**config.mk**
```make
export PLATFORM = asap7
export DESIGN_NAME = stream_loader_fsm
export DESIGN_NICKNAME = d
export VERILOG_FILES = /design/src/rtl/stream_loader_fsm.sv
export SDC_FILE = /design/constraint.sdc
export NUM_CORES = 1
export LEC_CHECK = 0
export BUFFER_PORTS_ARGS = -buffer_cell BUFx2_ASAP7_75t_R
export CORE_UTILIZATION = 52
export CORNER = BC
export CTS_CLUSTER_DIAMETER = 50
export DETAILED_ROUTE_END_ITERATION = 8
export GPL_TIMING_DRIVEN = 0
export HOLD_SLACK_MARGIN = 8.0
export PLACE_DENSITY = 0.81
export SLEW_MARGIN = 40
export SYNTH_ARGS = -nofsm -noshare
export SYNTH_HDL_FRONTEND = slang
export SYNTH_SLANG_ARGS = --single-unit
```
**constraint.sdc**
```tcl
# times in ps, capacitances in fF
create_clock -name i_clk -period 190 [get_ports i_clk]
set_input_delay 38 -clock i_clk [delete_from_list [all_inputs] [get_ports i_clk]]
set_output_delay 38 -clock i_clk [all_outputs]
set_load 5 [all_outputs]
```
**src/rtl/stream_loader_fsm.sv**
```systemverilog
// Host-stream loader: decodes framed words from a FWFT FIFO into instruction/weight/XY
// memory writes, and hands RUN frames to the controller through a start/done handshake.
module stream_loader_fsm #(
  parameter int DATA_WIDTH     = 32,
  parameter int NU_COUNT       = 4,
  parameter int INST_MEM_DEPTH = 8,
  parameter int W_MEM_DEPTH    = 10,
  parameter int XY_MEM_DEPTH   = 10,
  parameter int LEN_WIDTH      = 16
) (
  input  logic                      i_clk,
  input  logic                      i_reset,
  input  logic                      i_buffer_empty,
  input  logic [DATA_WIDTH-1:0]     i_buffer_data,
  output logic                      o_buffer_read_enable,
  output logic [DATA_WIDTH-1:0]     o_write_data,
  output logic                      o_inst_write_enable,
  output logic [INST_MEM_DEPTH-1:0] o_inst_write_addr,
  output logic [NU_COUNT-1:0]       o_w_write_enable,
  output logic [W_MEM_DEPTH-1:0]    o_w_write_addr,
  output logic                      o_xy_write_enable,
  output logic [XY_MEM_DEPTH:0]     o_xy_write_addr,
  output logic                      o_ctrl_start,
  input  logic                      i_ctrl_done,
  output logic                      o_busy,
  output logic                      o_error
);

  typedef enum logic [2:0] {
    S_HDR0,
    S_HDR1,
    S_PAYLOAD,
    S_RUN,
    S_RUN_WAIT
  } state_t;

  localparam logic [1:0] TGT_INST = 2'b00;
  localparam logic [1:0] TGT_W    = 2'b01;
  localparam logic [1:0] TGT_XY   = 2'b10;
  localparam logic [1:0] TGT_RUN  = 2'b11;
  localparam logic [5:0] BANK_ALL = 6'h3F;

  localparam int XY_AW  = XY_MEM_DEPTH + 1;
  localparam int AW_IW  = (INST_MEM_DEPTH > W_MEM_DEPTH) ? INST_MEM_DEPTH : W_MEM_DEPTH;
  localparam int AW     = (AW_IW > XY_AW) ? AW_IW : XY_AW;

  localparam logic [AW-1:0] INST_MASK = AW'((64'd1 << INST_MEM_DEPTH) - 64'd1);
  localparam logic [AW-1:0] W_MASK    = AW'((64'd1 << W_MEM_DEPTH) - 64'd1);
  localparam logic [AW-1:0] XY_MASK   = AW'((64'd1 << XY_AW) - 64'd1);

  state_t                    r_state;
  state_t                    w_next_state;
  logic [1:0]                r_target;
  logic [5:0]                r_bank;
  logic [LEN_WIDTH-1:0]      r_remaining;
  logic [AW-1:0]             r_addr;
  logic                      r_error;

  logic [DATA_WIDTH-1:0]     r_write_data;
  logic                      r_inst_we;
  logic [INST_MEM_DEPTH-1:0] r_inst_addr;
  logic [NU_COUNT-1:0]       r_w_we;
  logic [W_MEM_DEPTH-1:0]    r_w_addr;
  logic                      r_xy_we;
  logic [XY_MEM_DEPTH:0]     r_xy_addr;

  logic                      w_pop;
  logic                      w_ctrl_start;
  logic                      w_busy;
  logic [1:0]                w_hdr_target;
  logic [5:0]                w_hdr_bank;
  logic                      w_hdr_bad_bank;
  logic [NU_COUNT-1:0]       w_bank_mask;
  logic [AW-1:0]             w_addr_mask;

  assign w_hdr_target   = i_buffer_data[31:30];
  assign w_hdr_bank     = i_buffer_data[29:24];
  assign w_hdr_bad_bank = (w_hdr_bank != BANK_ALL) && (int'(w_hdr_bank) >= NU_COUNT);

  // Bank 63 broadcasts to every weight bank; out-of-range banks select none.
  always_comb begin
    w_bank_mask = '0;
    for (int i = 0; i < NU_COUNT; i++) begin
      if ((r_bank == BANK_ALL) || (int'(r_bank) == i)) begin
        w_bank_mask[i] = 1'b1;
      end
    end
  end

  always_comb begin
    w_addr_mask = INST_MASK;
    case (r_target)
      TGT_W:   w_addr_mask = W_MASK;
      TGT_XY:  w_addr_mask = XY_MASK;
      default: w_addr_mask = INST_MASK;
    endcase
  end

  // Pops are gated by the reset input so nothing is consumed while reset is held.
  always_comb begin
    w_next_state = r_state;
    w_pop        = 1'b0;
    w_ctrl_start = 1'b0;
    w_busy       = (r_state != S_HDR0);
    case (r_state)
      S_HDR0: begin
        w_pop = i_reset && !i_buffer_empty;
        if (w_pop) begin
          w_next_state = (w_hdr_target == TGT_RUN) ? S_RUN : S_HDR1;
        end
      end
      S_HDR1: begin
        w_pop = i_reset && !i_buffer_empty;
        if (w_pop) begin
          w_next_state = (r_remaining == '0) ? S_HDR0 : S_PAYLOAD;
        end
      end
      S_PAYLOAD: begin
        w_pop = i_reset && !i_buffer_empty;
        if (w_pop && (r_remaining == LEN_WIDTH'(1))) begin
          w_next_state = S_HDR0;
        end
      end
      S_RUN: begin
        w_ctrl_start = 1'b1;
        w_next_state = S_RUN_WAIT;
      end
      S_RUN_WAIT: begin
        if (i_ctrl_done) begin
          w_next_state = S_HDR0;
        end
      end
      default: w_next_state = S_HDR0;
    endcase
  end

  always_ff @(posedge i_clk or negedge i_reset) begin
    if (!i_reset) begin
      r_state <= S_HDR0;
    end else begin
      r_state <= w_next_state;
    end
  end

  // Header decode, address counter and the registered write port.
  always_ff @(posedge i_clk or negedge i_reset) begin
    if (!i_reset) begin
      r_target     <= TGT_INST;
      r_bank       <= '0;
      r_remaining  <= '0;
      r_addr       <= '0;
      r_error      <= 1'b0;
      r_write_data <= '0;
      r_inst_we    <= 1'b0;
      r_inst_addr  <= '0;
      r_w_we       <= '0;
      r_w_addr     <= '0;
      r_xy_we      <= 1'b0;
      r_xy_addr    <= '0;
    end else begin
      r_inst_we <= 1'b0;
      r_w_we    <= '0;
      r_xy_we   <= 1'b0;
      if (w_pop) begin
        case (r_state)
          S_HDR0: begin
            r_target    <= w_hdr_target;
            r_bank      <= w_hdr_bank;
            r_remaining <= i_buffer_data[LEN_WIDTH-1:0];
            if ((w_hdr_target == TGT_W) && w_hdr_bad_bank) begin
              r_error <= 1'b1;
            end
          end
          S_HDR1: begin
            r_addr <= i_buffer_data[AW-1:0] & w_addr_mask;
          end
          S_PAYLOAD: begin
            r_remaining <= r_remaining - LEN_WIDTH'(1);
            r_addr      <= (r_addr + AW'(1)) & w_addr_mask;
            case (r_target)
              TGT_INST: begin
                r_inst_we    <= 1'b1;
                r_inst_addr  <= r_addr[INST_MEM_DEPTH-1:0];
                r_write_data <= i_buffer_data;
              end
              TGT_W: begin
                if (w_bank_mask != '0) begin
                  r_w_we       <= w_bank_mask;
                  r_w_addr     <= r_addr[W_MEM_DEPTH-1:0];
                  r_write_data <= i_buffer_data;
                end
              end
              TGT_XY: begin
                r_xy_we      <= 1'b1;
                r_xy_addr    <= r_addr[XY_MEM_DEPTH:0];
                r_write_data <= i_buffer_data;
              end
              default: begin
              end
            endcase
          end
          default: begin
          end
        endcase
      end
    end
  end

  assign o_buffer_read_enable = w_pop;
  assign o_ctrl_start         = w_ctrl_start;
  assign o_busy               = w_busy;
  assign o_error              = r_error;
  assign o_write_data         = r_write_data;
  assign o_inst_write_enable  = r_inst_we;
  assign o_inst_write_addr    = r_inst_addr;
  assign o_w_write_enable     = r_w_we;
  assign o_w_write_addr       = r_w_addr;
  assign o_xy_write_enable    = r_xy_we;
  assign o_xy_write_addr      = r_xy_addr;

endmodule

```
==> results_dict.tcl, run 1 <==
set metrics [dict create \
    number_of_global_route_vias_before_repair 6096 \
    worstMarginPinSlew_ps 71.05 \
    die_h_um 14.40 \
    setup_total_negative_slack_ps -727.5 \
    place.gp.congestion 0.5974 \
    comb_power_share_pct 60.2 \
    worst-setup-path-type "reg -> reg" \
    insertion_delay_ps 50 \
    worst_setup_path_start_kind "register" \
    fin_hold_ws_ps 11.16 \
    clk_pin_slew_worst_paths_ps 22 \
    fin_ws_ps -14.82 \
    hpwlAfterDp_um 1294 \
    clk_path_buf_depth 2 \
    cp_data_required_time_ps 226 \
    num_vias 6735 \
    netSwitchingPower_uw 2188 \
    highest_ir_drop_seen_on_vdd_mv 10.79 \
    r2r.worst_path.cells 7 \
    detail_route.vias_per_cell 6.796 \
    capture_point_of_the_worst_reg_to_reg_path "r_remaining[1]$_DFFE_PN0P_" \
    drt_wl_total_um 2038 \
    ys_seq_elements 106 \
    report.final.slew_viol_count 0 \
    final_net_count 933 \
    cap_viol_max_count 0 \
    num_antenna_cells 0 \
    pwr-share-seq_pct 30.3 \
    floorplan.core_area_um2 150.2 \
    grt_start_max_net_pins 20 \
    reg2reg_from "r_state[2]$_DFFE_PN0P_" \
    critical_path_arrival_ps 241 \
    total_leakage_power_uw 0.06036 \
    layout_commonest_cell "BUFx2_ASAP7_75t_R" \
    postSynthCellCount 571 \
    violations "negative setup slack" \
    worst-path-max-fanout 7 \
    end_kind "register" \
    portBuffers 106 \
    placementRows 45 \
    sw_frac_of_total_pct 42.36 \
    period_share_pct 107.8 \
    fmaxAchievable_ghz 4.882 \
    dieWidth_um 14.40 \
    layout_area_overhead_pct 38.79 \
    netlist-cell-type-count 40 \
    io_pins 107 \
    timing.max_slew.rel_slack_pct 77.80 \
    tritoncts.num_buffers 9 \
    detailedRoute.firstIterationViolations 155 \
    tritoncts_clock_tree "done" \
    floorplan.initialDensity_pct 53.21 \
    place_inst 874 \
    layout.filler_cells 700 \
    synth_sequential_area_ratio_pct 50.26 \
    final_layout_size_suffix_gt1_share_pct 39.62 \
    ys_async_sr_fraction_pct 100.0 \
    grt_overflow_total 0 \
    drtPass1Iterations 4 \
    pwr_density_cell_nw_per_um2 46550 \
    gr-usage-all-layers_pct 11.34 \
    cts_root_buf "BUFx4_ASAP7_75t_R" \
    p_clk_share_pct 9.5 \
    grt_first_pass_wirelength_um 3036 \
    dominantRegCellSynth "DFFASRHQNx1_ASAP7_75t_R" \
    design_power_total_uw 5165 \
    detail_route.wl_per_cell_um 2.057 \
    run_status "finished, violations left" \
    instances_no_fill 991 \
    rsz0062_at_grt "true" \
    syn-mean-instance-area_um2 0.1400 \
    synth_area_um2 79.94 \
    dieArea_um2 207.3 \
    min_cycle_time_layout_ps 204.8 \
    timing.critical_path.from "r_state[2]$_DFFE_PN0P_" \
    critPathCapture "r_remaining[1]$_DFFE_PN0P_" \
    setup-violations-final 92 \
    ant_nets 0 \
    number_of_remaining_drc_errors 0 \
    finClkSkew_ps 4.232 \
    ctsHtreeMaxLevel 3 \
    worst-r2r-setup-slack_ps -15 \
    final_cell_mix "BUFx2_ASAP7_75t_R, DFFASRHQNx1_ASAP7_75t_R, TIEHIx1_ASAP7_75t_R" \
    min_delay_worst_type "in -> reg" \
    finalCoreUtilization_pct 73.85 \
    timing.final.hold_violations 0 \
    yosysWarningCount 1 \
    sink_count 106 \
    power_report.internal_total_uw 2977 \
]
-- state kept, by name (all words and copies together) (netlist names), 3 cells and up --
signal / count
r_addr: 11
o_w_write_addr: 10
o_write_data: 32
o_xy_write_addr: 11
r_remaining: 16
r_state: 3
o_w_write_enable: 4
o_inst_write_addr: 8
r_bank: 6
-- power by group through the flow --
stage / registers (uW) / logic, uW / clock network, uW
finish: 1570 / 3110 / 490
detailed placement: 1630 / 2460 / 0
global route: 1580 / 3200 / 515
floorplan: 1590 / 1970 / 0
global placement: 1620 / 2420 / 0
CTS: 1560 / 2890 / 492
-- cell usage after synthesis, types with 2 or more instances --
library cell / count / share of area, %
DFFASRHQNx1_ASAP7_75t_R: 106 / 50
INVx1_ASAP7_75t_R: 106 / 5.8
AO21x1_ASAP7_75t_R: 71 / 7.8
AND3x1_ASAP7_75t_R: 47 / 5.1
OA21x2_ASAP7_75t_R: 35 / 4.5
NAND2x1_ASAP7_75t_R: 32 / 3.5
BUFx2_ASAP7_75t_R: 21 / 1.9
AND2x2_ASAP7_75t_R: 17 / 1.9
NOR2x1_ASAP7_75t_R: 14 / 1.5
AND4x1_ASAP7_75t_R: 11 / 1.4
OAI21x1_ASAP7_75t_R: 11 / 1.6
AOI21x1_ASAP7_75t_R: 10 / 1.5
OR3x1_ASAP7_75t_R: 10 / 1.1
AO22x1_ASAP7_75t_R: 9 / 1.5
OR2x2_ASAP7_75t_R: 9 / 0.98
AO32x1_ASAP7_75t_R: 8 / 1.2
AOI22x1_ASAP7_75t_R: 8 / 1.5
BUFx3_ASAP7_75t_R: 6 / 0.66
AND5x1_ASAP7_75t_R: 5 / 0.73
OR4x1_ASAP7_75t_R: 4 / 0.51
OA211x2_ASAP7_75t_R: 3 / 0.44
AND4x2_ASAP7_75t_R: 2 / 0.29
AO221x1_ASAP7_75t_R: 2 / 0.36
AO31x2_ASAP7_75t_R: 2 / 0.58
BUFx6f_ASAP7_75t_R: 2 / 0.36
INVx2_ASAP7_75t_R: 2 / 0.15
NAND2x2_ASAP7_75t_R: 2 / 0.36
NAND3x1_ASAP7_75t_R: 2 / 0.40
OR5x1_ASAP7_75t_R: 2 / 0.29
XOR2x2_ASAP7_75t_R: 2 / 0.40
-- worst max-delay path, cell delays in order (launching register included) --
cell and delay [ps]:
DFFASRHQNx1_ASAP7_75t_R 45, BUFx6f_ASAP7_75t_R 17, AND2x4_ASAP7_75t_R 17, AND4x2_ASAP7_75t_R 33, AO31x2_ASAP7_75t_R 34, BUFx6f_ASAP7_75t_R 20
OAI21x1_ASAP7_75t_R 10, AOI22x1_ASAP7_75t_R 11
-- metal layers --
metal  track usage, %  wire length, um  up-vias
M3              23.81             1063      604
M2              24.47              633     3623
M5              3.079               61        0
M6                  0                0        0
M1                  -                -     2449
M7                  0                0        -
M4              3.979              280       59
-- how the worst min path moves through the flow --
| stage | startpoint | endpoint | slack, ps | depth (start not counted) |
|---|---|---|---|---|
| after floorplan | i_reset | o_error$_DFFE_PN0P_ | 21 | 0 |
| after global placement | o_error$_DFFE_PN0P_ | o_error$_DFFE_PN0P_ | 37 | 1 |
| after detailed placement | o_error$_DFFE_PN0P_ | o_error$_DFFE_PN0P_ | 37 | 1 |
| after CTS | i_buffer_data[15] | o_write_data[15]$_DFFE_PN0P_ | 8 | 3 |
| after global routing | i_buffer_data[6] | o_write_data[6]$_DFFE_PN0P_ | 8 | 3 |
| final | i_buffer_data[6] | o_write_data[6]$_DFFE_PN0P_ | 11 | 3 |
-- kinds of logic (layout without fill, tap and decap cells) --
logic type / Yosys count / count (layout) / share of synthesized area [%]
xor+xnor: 2 / 2 / 0.4012
other cells: 1 / 106 / 0.05471
compound gates: 164 / 164 / 21.70
buf+inv: 138 / 362 / 9.028
flops: 106 / 106 / 50.26
simple gates: 160 / 161 / 18.55
-- cell type report --
| class | instances | area [um2] | share of cell area (%) |
|---|---|---|---|
| plain buffers | 29 | 4.228 | 3.811 |
| clock buffers | 14 | 1.706 | 1.537 |
| clock inverters | 1 | 0.07290 | 0.06570 |
| inverters | 108 | 4.855 | 4.376 |
| multi-input cells | 327 | 34.73 | 31.30 |
| flip-flops and latches | 106 | 40.18 | 36.22 |
| well taps | 90 | 2.624 | 2.365 |
| tie cells | 106 | 4.636 | 4.179 |
| repair buffers | 209 | 17.85 | 16.08 |
| repair inverters | 1 | 0.07290 | 0.06570 |
-- metrics by stage --
stage	cell area, um2	setup slack [ps]
after floorplan	85.00	-2.921
after global placement	95.35	-167.2
after detailed placement	96.02	-33.63
after CTS	106.7	-13.59
after global routing	111.0	-17.40
final	111.0	-14.82
-- timing repair --
action / in CTS / in global routing
cloned: 11 / 7
resized for setup: 79 / 45
setup buffers: 35 / 16
pin swaps: 35 / 41
setup endpoints to repair: 98 / 97
hold endpoints to repair: 30 / 6
hold buffers: 29 / 6
Power figures use the tool's default switching activity.
==> run 2: changes to the inputs <==
==> constraint.sdc (replaced) <==
# times in ps, capacitances in fF
create_clock -name i_clk -period 190 [get_ports i_clk]
set_input_delay 38 -clock i_clk [delete_from_list [all_inputs] [get_ports i_clk]]
set_output_delay 38 -clock i_clk [all_outputs]
set_load 2 [all_outputs]
==> run 2 against run 1 <==
Net effect: critical path depth up 2; largest power group unchanged; total power down 4.3%; sequential cell count unchanged; final cell count rose by 0.10%; worst hold slack lost 0.70 ps; sequential power barely moved; the flow still finishes with violations (negative setup slack); first-iteration DRC count down 4.5%.
==> results_dict.tcl, run 2 (synthesized netlist as in run 1, its figures left out) <==
set metrics [dict create \
    pre_cts_ws_ps -33.63 \
    detailedRoute.firstIterationViolations 148 \
    largest_register_ff_count 32 \
    min_delay_worst_type "in -> reg" \
    detail_route.vias_per_cell 6.783 \
    tritoncts.num_buffers 9 \
    insertion_delay_ps 51 \
    finClkSkew_ps 4.110 \
    io_pins 107 \
    timing.max_slew.rel_slack_pct 77.84 \
    setup_total_negative_slack_ps -888.8 \
    instances_no_fill 992 \
    sink_count 106 \
    grt_start_max_net_pins 20 \
    dieArea_um2 207.3 \
    worst-path-max-fanout 5 \
    report.final.slew_viol_count 0 \
    worst_setup_path_start_kind "register" \
    placementRows 45 \
    drt_wl_total_um 2068 \
    cap_viol_max_count 0 \
    total_leakage_power_uw 0.06148 \
    tritoncts_clock_tree "done" \
    floorplan.initialDensity_pct 53.21 \
    cts_root_buf "BUFx4_ASAP7_75t_R" \
    place_inst 874 \
    num_vias 6729 \
    floorplan.core_area_um2 150.2 \
    layout.filler_cells 684 \
    end_kind "register" \
    worst-r2r-setup-slack_ps -16 \
    final_cell_mix "BUFx2_ASAP7_75t_R, DFFASRHQNx1_ASAP7_75t_R, TIEHIx1_ASAP7_75t_R" \
    ant_nets 0 \
    grt_first_pass_wirelength_um 3062 \
    run_status "finished, violations left" \
    worstMarginPinSlew_ps 70.92 \
    grt_overflow_total 0 \
    design_power_total_uw 4945 \
    fin_ws_ps -15.89 \
    dp_area_um2 96.02 \
    die_h_um 14.40 \
    number_of_global_route_vias_before_repair 6138 \
    violations "negative setup slack" \
    register_area_um2 40.18 \
    detail_route.wl_per_cell_um 2.085 \
    period_share_pct 108.4 \
    gr-usage-all-layers_pct 11.44 \
    final_layout_size_suffix_gt1_share_pct 38.80 \
    setup-violations-final 99 \
    clk_pin_slew_worst_paths_ps 21 \
    num_antenna_cells 0 \
    final_net_count 934 \
    critical_path_arrival_ps 243 \
    portBuffers 106 \
    cp_data_required_time_ps 227 \
    highest_ir_drop_seen_on_vdd_mv 10.29 \
    hpwlAfterDp_um 1294 \
    clk_path_buf_depth 2 \
    dieWidth_um 14.40 \
    rsz0062_at_grt "true" \
    fmaxAchievable_ghz 4.857 \
    ctsHtreeMaxLevel 3 \
    final_design_area_no_fill_um2 111.5 \
    pwr_density_cell_nw_per_um2 44360 \
    timing.final.hold_violations 0 \
    drtPass1Iterations 4 \
    layout_commonest_cell "BUFx2_ASAP7_75t_R" \
    area_used_by_multi_input_combinational_logic_um2 34.53 \
    place.gp.congestion 0.5974 \
    layout_area_overhead_pct 39.45 \
    worst-setup-path-type "reg -> reg" \
    min_cycle_time_layout_ps 205.9 \
    number_of_remaining_drc_errors 0 \
]
[run 2: changes by cell type in the layout (fill, tap and decap cells not counted), sizes merged]
cell,before,now
BUF,252,253
[run 2: power by group]
part | total [uW] | internal, uW | leakage [uW] | switching [uW]
clock network | 490 | 224 | 0.00143 | 266
registers | 1570 | 1330 | 0.0121 | 237
logic | 2890 | 1460 | 0.0480 | 1430
[run 2: critical path, cell delays in order (launching register included)]
cell                     delay [ps]
DFFASRHQNx1_ASAP7_75t_R          56
INVx2_ASAP7_75t_R                16
BUFx6f_ASAP7_75t_R               15
BUFx3_ASAP7_75t_R                13
BUFx6f_ASAP7_75t_R               12
AND2x4_ASAP7_75t_R               17
BUFx6f_ASAP7_75t_R               15
NAND2x2_ASAP7_75t_R               9
AO32x1_ASAP7_75t_R               25
AOI22x1_ASAP7_75t_R              11
[run 2: layout make-up]
class	count	area share [%]
multi-input cells	327	30.97
clock inverters	1	0.06539
repair buffers	210	16.60
well taps	90	2.354
repair inverters	1	0.03924
inverters	108	4.342
clock buffers	14	1.530
tie cells	106	4.159
plain buffers	29	3.897
flip-flops and latches	106	36.04
[run 2: final timing paths]
kind	from	endpoint	cells after the start
worst max-delay path	r_state[1]$_DFFE_PN0P_	r_remaining[5]$_DFFE_PN0P_	9
worst min-delay path	i_buffer_data[3]	o_write_data[3]$_DFFE_PN0P_	3
worst max register to register	r_state[1]$_DFFE_PN0P_	r_remaining[5]$_DFFE_PN0P_	9
worst min register to register	o_error$_DFFE_PN0P_	o_error$_DFFE_PN0P_	1
max in group asynchronous	i_reset	r_remaining[9]$_DFFE_PN0P_	3
min in group asynchronous	i_reset	o_xy_write_enable$_DFF_PN0_	3
[run 2: what timing repair did]
item | in CTS | in global routing
setup buffers | 35 | 16
resized for setup | 73 | 64
hold buffers | 29 | 6
pin swaps | 29 | 40
gates cloned | 12 | 8
setup endpoints to repair | 98 | 102
endpoints found under the hold margin | 30 | 6
[run 2: routing by layer]
layer	vias to the layer above	global-route usage (%)	routed length, um
M1	2451	-	-
M2	3626	24.71	652
M3	588	24.18	1078
M4	64	3.846	282
M5	0	3.060	55
M6	0	0	0
M7	-	0	0
[run 2: per-stage QoR]
step,utilization (%),hold WS (ps)
floorplan,-,21.10
global placement,63.46,37.17
detailed placement,63.91,37.07
CTS,71.03,8.327
global route,74.20,8.130
finish,74.20,10.46
==> run 3: changes to the inputs <==
--- a/config.mk
+++ b/config.mk
@@ -6,13 +6,13 @@
 export NUM_CORES = 1
 export LEC_CHECK = 0
 export BUFFER_PORTS_ARGS = -buffer_cell BUFx2_ASAP7_75t_R
-export CORE_UTILIZATION = 52
+export CORE_UTILIZATION = 38
 export CORNER = BC
 export CTS_CLUSTER_DIAMETER = 50
 export DETAILED_ROUTE_END_ITERATION = 8
 export GPL_TIMING_DRIVEN = 0
 export HOLD_SLACK_MARGIN = 8.0
-export PLACE_DENSITY = 0.81
+export PLACE_DENSITY_LB_ADDON = 0.05
 export SLEW_MARGIN = 40
 export SYNTH_ARGS = -nofsm -noshare
 export SYNTH_HDL_FRONTEND = slang
==> run 3 against run 2 <==
Net effect: the flow still finishes with violations (negative setup slack); worst hold slack improved by 1.4 ps; sequential cell count unchanged; via count decreased by 2.8%; first-iteration DRC count decreased by 14%; count of clock-buffer cells in the layout decreased by 1; clock skew decreased by 0.12 ps; sequential share of layout area increased by 0.10 points; final cell count increased by 1.9%; die area increased by 31%; critical endpoint is now o_inst_write_addr[3]$_DFFE_PN0P_; non-clock buffer count increased by 3; largest cell class unchanged; fmax increased by 0.40%.
==> results_dict.tcl, run 3 (synthesized netlist as in run 1, its figures left out) <==
set metrics [dict create \
    detailedRoute.firstIterationViolations 127 \
    worst-setup-path-type "reg -> reg" \
    number_of_global_route_vias_before_repair 6130 \
    portBuffers 106 \
    ant_nets 0 \
    grt_start_max_net_pins 43 \
    cts_root_buf "BUFx4_ASAP7_75t_R" \
    layout_commonest_cell "BUFx2_ASAP7_75t_R" \
    io_pins 107 \
    rsz0062_at_grt "true" \
    worstMarginPinSlew_ps 70.64 \
    grt_first_pass_wirelength_um 3133 \
    pwr_density_cell_nw_per_um2 44250 \
    number_of_remaining_drc_errors 0 \
    timing.critical_path.mode_cell "BUFx6f_ASAP7_75t_R" \
    min_delay_worst_type "in -> reg" \
    drt_wl_total_um 2039 \
    r2r.worst_path.cells 7 \
    capture_point_of_the_worst_reg_to_reg_path "o_inst_write_addr[3]$_DFFE_PN0P_" \
    setup_total_negative_slack_ps -635.7 \
    clk_path_buf_depth 2 \
    reg2reg_from "r_state[1]$_DFFE_PN0P_" \
    period_share_pct 107.9 \
    worst-r2r-setup-slack_ps -15 \
    num_antenna_cells 0 \
    cap_viol_max_count 0 \
    sw_frac_of_total_pct 38.84 \
    hpwlAfterDp_um 1353 \
    fin_hold_ws_ps 11.87 \
    placementRows 53 \
    finClkSkew_ps 3.986 \
    tritoncts.num_buffers 9 \
    insertion_delay_ps 50 \
    path_cells "INVx2 -> BUFx6f -> NAND2x2 -> OR5x1 -> BUFx6f -> NAND2x1 -> OA21x2" \
    critical-path-top-delay-family "simple AND/OR/NAND/NOR gates" \
    power_report.internal_total_uw 3009 \
    end_kind "register" \
    die_h_um 16.50 \
    dieArea_um2 272.4 \
    timing.critical_path.buf_inv 3 \
    tritoncts_clock_tree "done" \
    critPathSlowestCell "DFFASRHQNx1_ASAP7_75t_R" \
    violations "negative setup slack" \
    final_net_count 936 \
    timing.final.hold_violations 0 \
    report.final.slew_viol_count 0 \
    p_clk_share_pct 9.8 \
    detail_route.wl_per_cell_um 2.017 \
    floorplan.initialDensity_pct 38.60 \
    drtPass1Iterations 4 \
    min_path_cells 3 \
    dieWidth_um 16.50 \
    pwr-share-seq_pct 31.4 \
    cp_data_required_time_ps 228 \
    detail_route.vias_per_cell 6.468 \
    final_layout_size_suffix_gt1_share_pct 38.78 \
    cp_slowest_stage_delay_ps 55 \
    place.gp.congestion 0.5501 \
    worst-path-max-fanout 6 \
    fin_ws_ps -15.08 \
    gr-usage-all-layers_pct 9.240 \
    largest_register_ff_count 32 \
    hold_path_end "o_write_data[8]$_DFFE_PN0P_" \
    floorplan.core_area_um2 207.1 \
    finalCoreUtilization_pct 53.68 \
    design_power_total_uw 4920 \
    clk_pin_slew_worst_paths_ps 23 \
    min_cycle_time_layout_ps 205.1 \
    worst_setup_path_start_kind "register" \
    ctsHtreeMaxLevel 3 \
    setup-violations-final 81 \
    timing.max_slew.rel_slack_pct 77.93 \
    grt_overflow_total 0 \
    sink_count 106 \
    fmaxAchievable_ghz 4.876 \
    comb_power_share_pct 58.8 \
    hold_path.startpoint "i_buffer_data[8]" \
    netSwitchingPower_uw 1911 \
    total_leakage_power_uw 0.05976 \
    highest_ir_drop_seen_on_vdd_mv 10.08 \
    layout_area_overhead_pct 39.07 \
    final_cell_mix "BUFx2_ASAP7_75t_R, DFFASRHQNx1_ASAP7_75t_R, TIEHIx1_ASAP7_75t_R" \
    run_status "finished, violations left" \
    critical_path_arrival_ps 243 \
    num_vias 6539 \
]
[run 3: changes by cell type in the layout (fill, tap and decap cells not counted), sizes merged]
| cell | before | now |
|---|---|---|
| AO21 | 72 | 73 |
| BUF | 253 | 255 |
| INV | 110 | 111 |
| AND2 | 19 | 18 |
[run 3: final cells by class]
cell class,instances,area (um2)
clock inverters,3,0.2624
flip-flops and latches,106,40.18
multi-input cells,327,33.94
inverters,108,4.841
plain buffers,30,4.505
clock buffers,13,1.473
repair buffers,212,18.24
tie cells,106,4.636
fillers,1175,95.92
well taps,106,3.091
[run 3: worst max-delay path by stage]
stage	end	slack (ps)	depth (start not counted)	from
final	o_inst_write_addr[3]$_DFFE_PN0P_	-15	7	r_state[1]$_DFFE_PN0P_
after global routing	o_inst_write_addr[3]$_DFFE_PN0P_	-20	7	r_state[1]$_DFFE_PN0P_
after CTS	o_inst_write_addr[3]$_DFFE_PN0P_	-14	7	r_state[1]$_DFFE_PN0P_
after detailed placement	o_inst_write_addr[2]$_DFFE_PN0P_	-47	7	i_reset
after global placement	r_remaining[1]$_DFFE_PN0P_	-180	6	i_reset
after floorplan	r_remaining[1]$_DFFE_PN0P_	-3	6	r_state[1]$_DFFE_PN0P_
[run 3: per-stage QoR]
step | area (um2) | std cells | setup slack, ps
floorplan | 85.00 | 676 | -2.921
finish | 111.2 | 1011 | -15.08
global route | 111.2 | 1011 | -19.99
CTS | 109.3 | 998 | -14.11
global placement | 95.82 | 888 | -179.8
detailed placement | 96.49 | 890 | -46.77
[run 3: layer usage]
layer / vias to the layer above / GRT usage, % / wire, um
M7: - / 0 / 0
M6: 0 / 0 / 0
M5: 0 / 2.446 / 55
M4: 65 / 2.506 / 181
M3: 390 / 19.12 / 1008
M2: 3626 / 21.04 / 794
M1: 2458 / - / -
[run 3: worst register-to-register path, delay by kind of cell, from the launching register on]
| kind | cells | stage delay (ps) |
|---|---|---|
| and+or+nand+nor | 3 | 63 |
| buffers and inverters | 3 | 60 |
| DFF | 1 | 55 |
| AOI/OAI and AO/OA | 1 | 16 |
[run 3: what timing repair did]
action | in CTS | in global routing
hold buffers | 33 | 1
gates resized for setup | 93 | 18
setup endpoints to repair | 98 | 100
cloned | 17 | 2
pin swaps | 34 | 42
setup buffers | 42 | 10
endpoints found under the hold margin | 50 | 1
[run 3: power by group through the flow]
| stage | clock [uW] | sequential (uW) | combinational (uW) |
|---|---|---|---|
| detailed placement | 0 | 1630 | 2200 |
| CTS | 492 | 1560 | 2760 |
| floorplan | 0 | 1590 | 1710 |
| global route | 516 | 1560 | 3010 |
| finish | 482 | 1550 | 2890 |
| global placement | 0 | 1630 | 2180 |
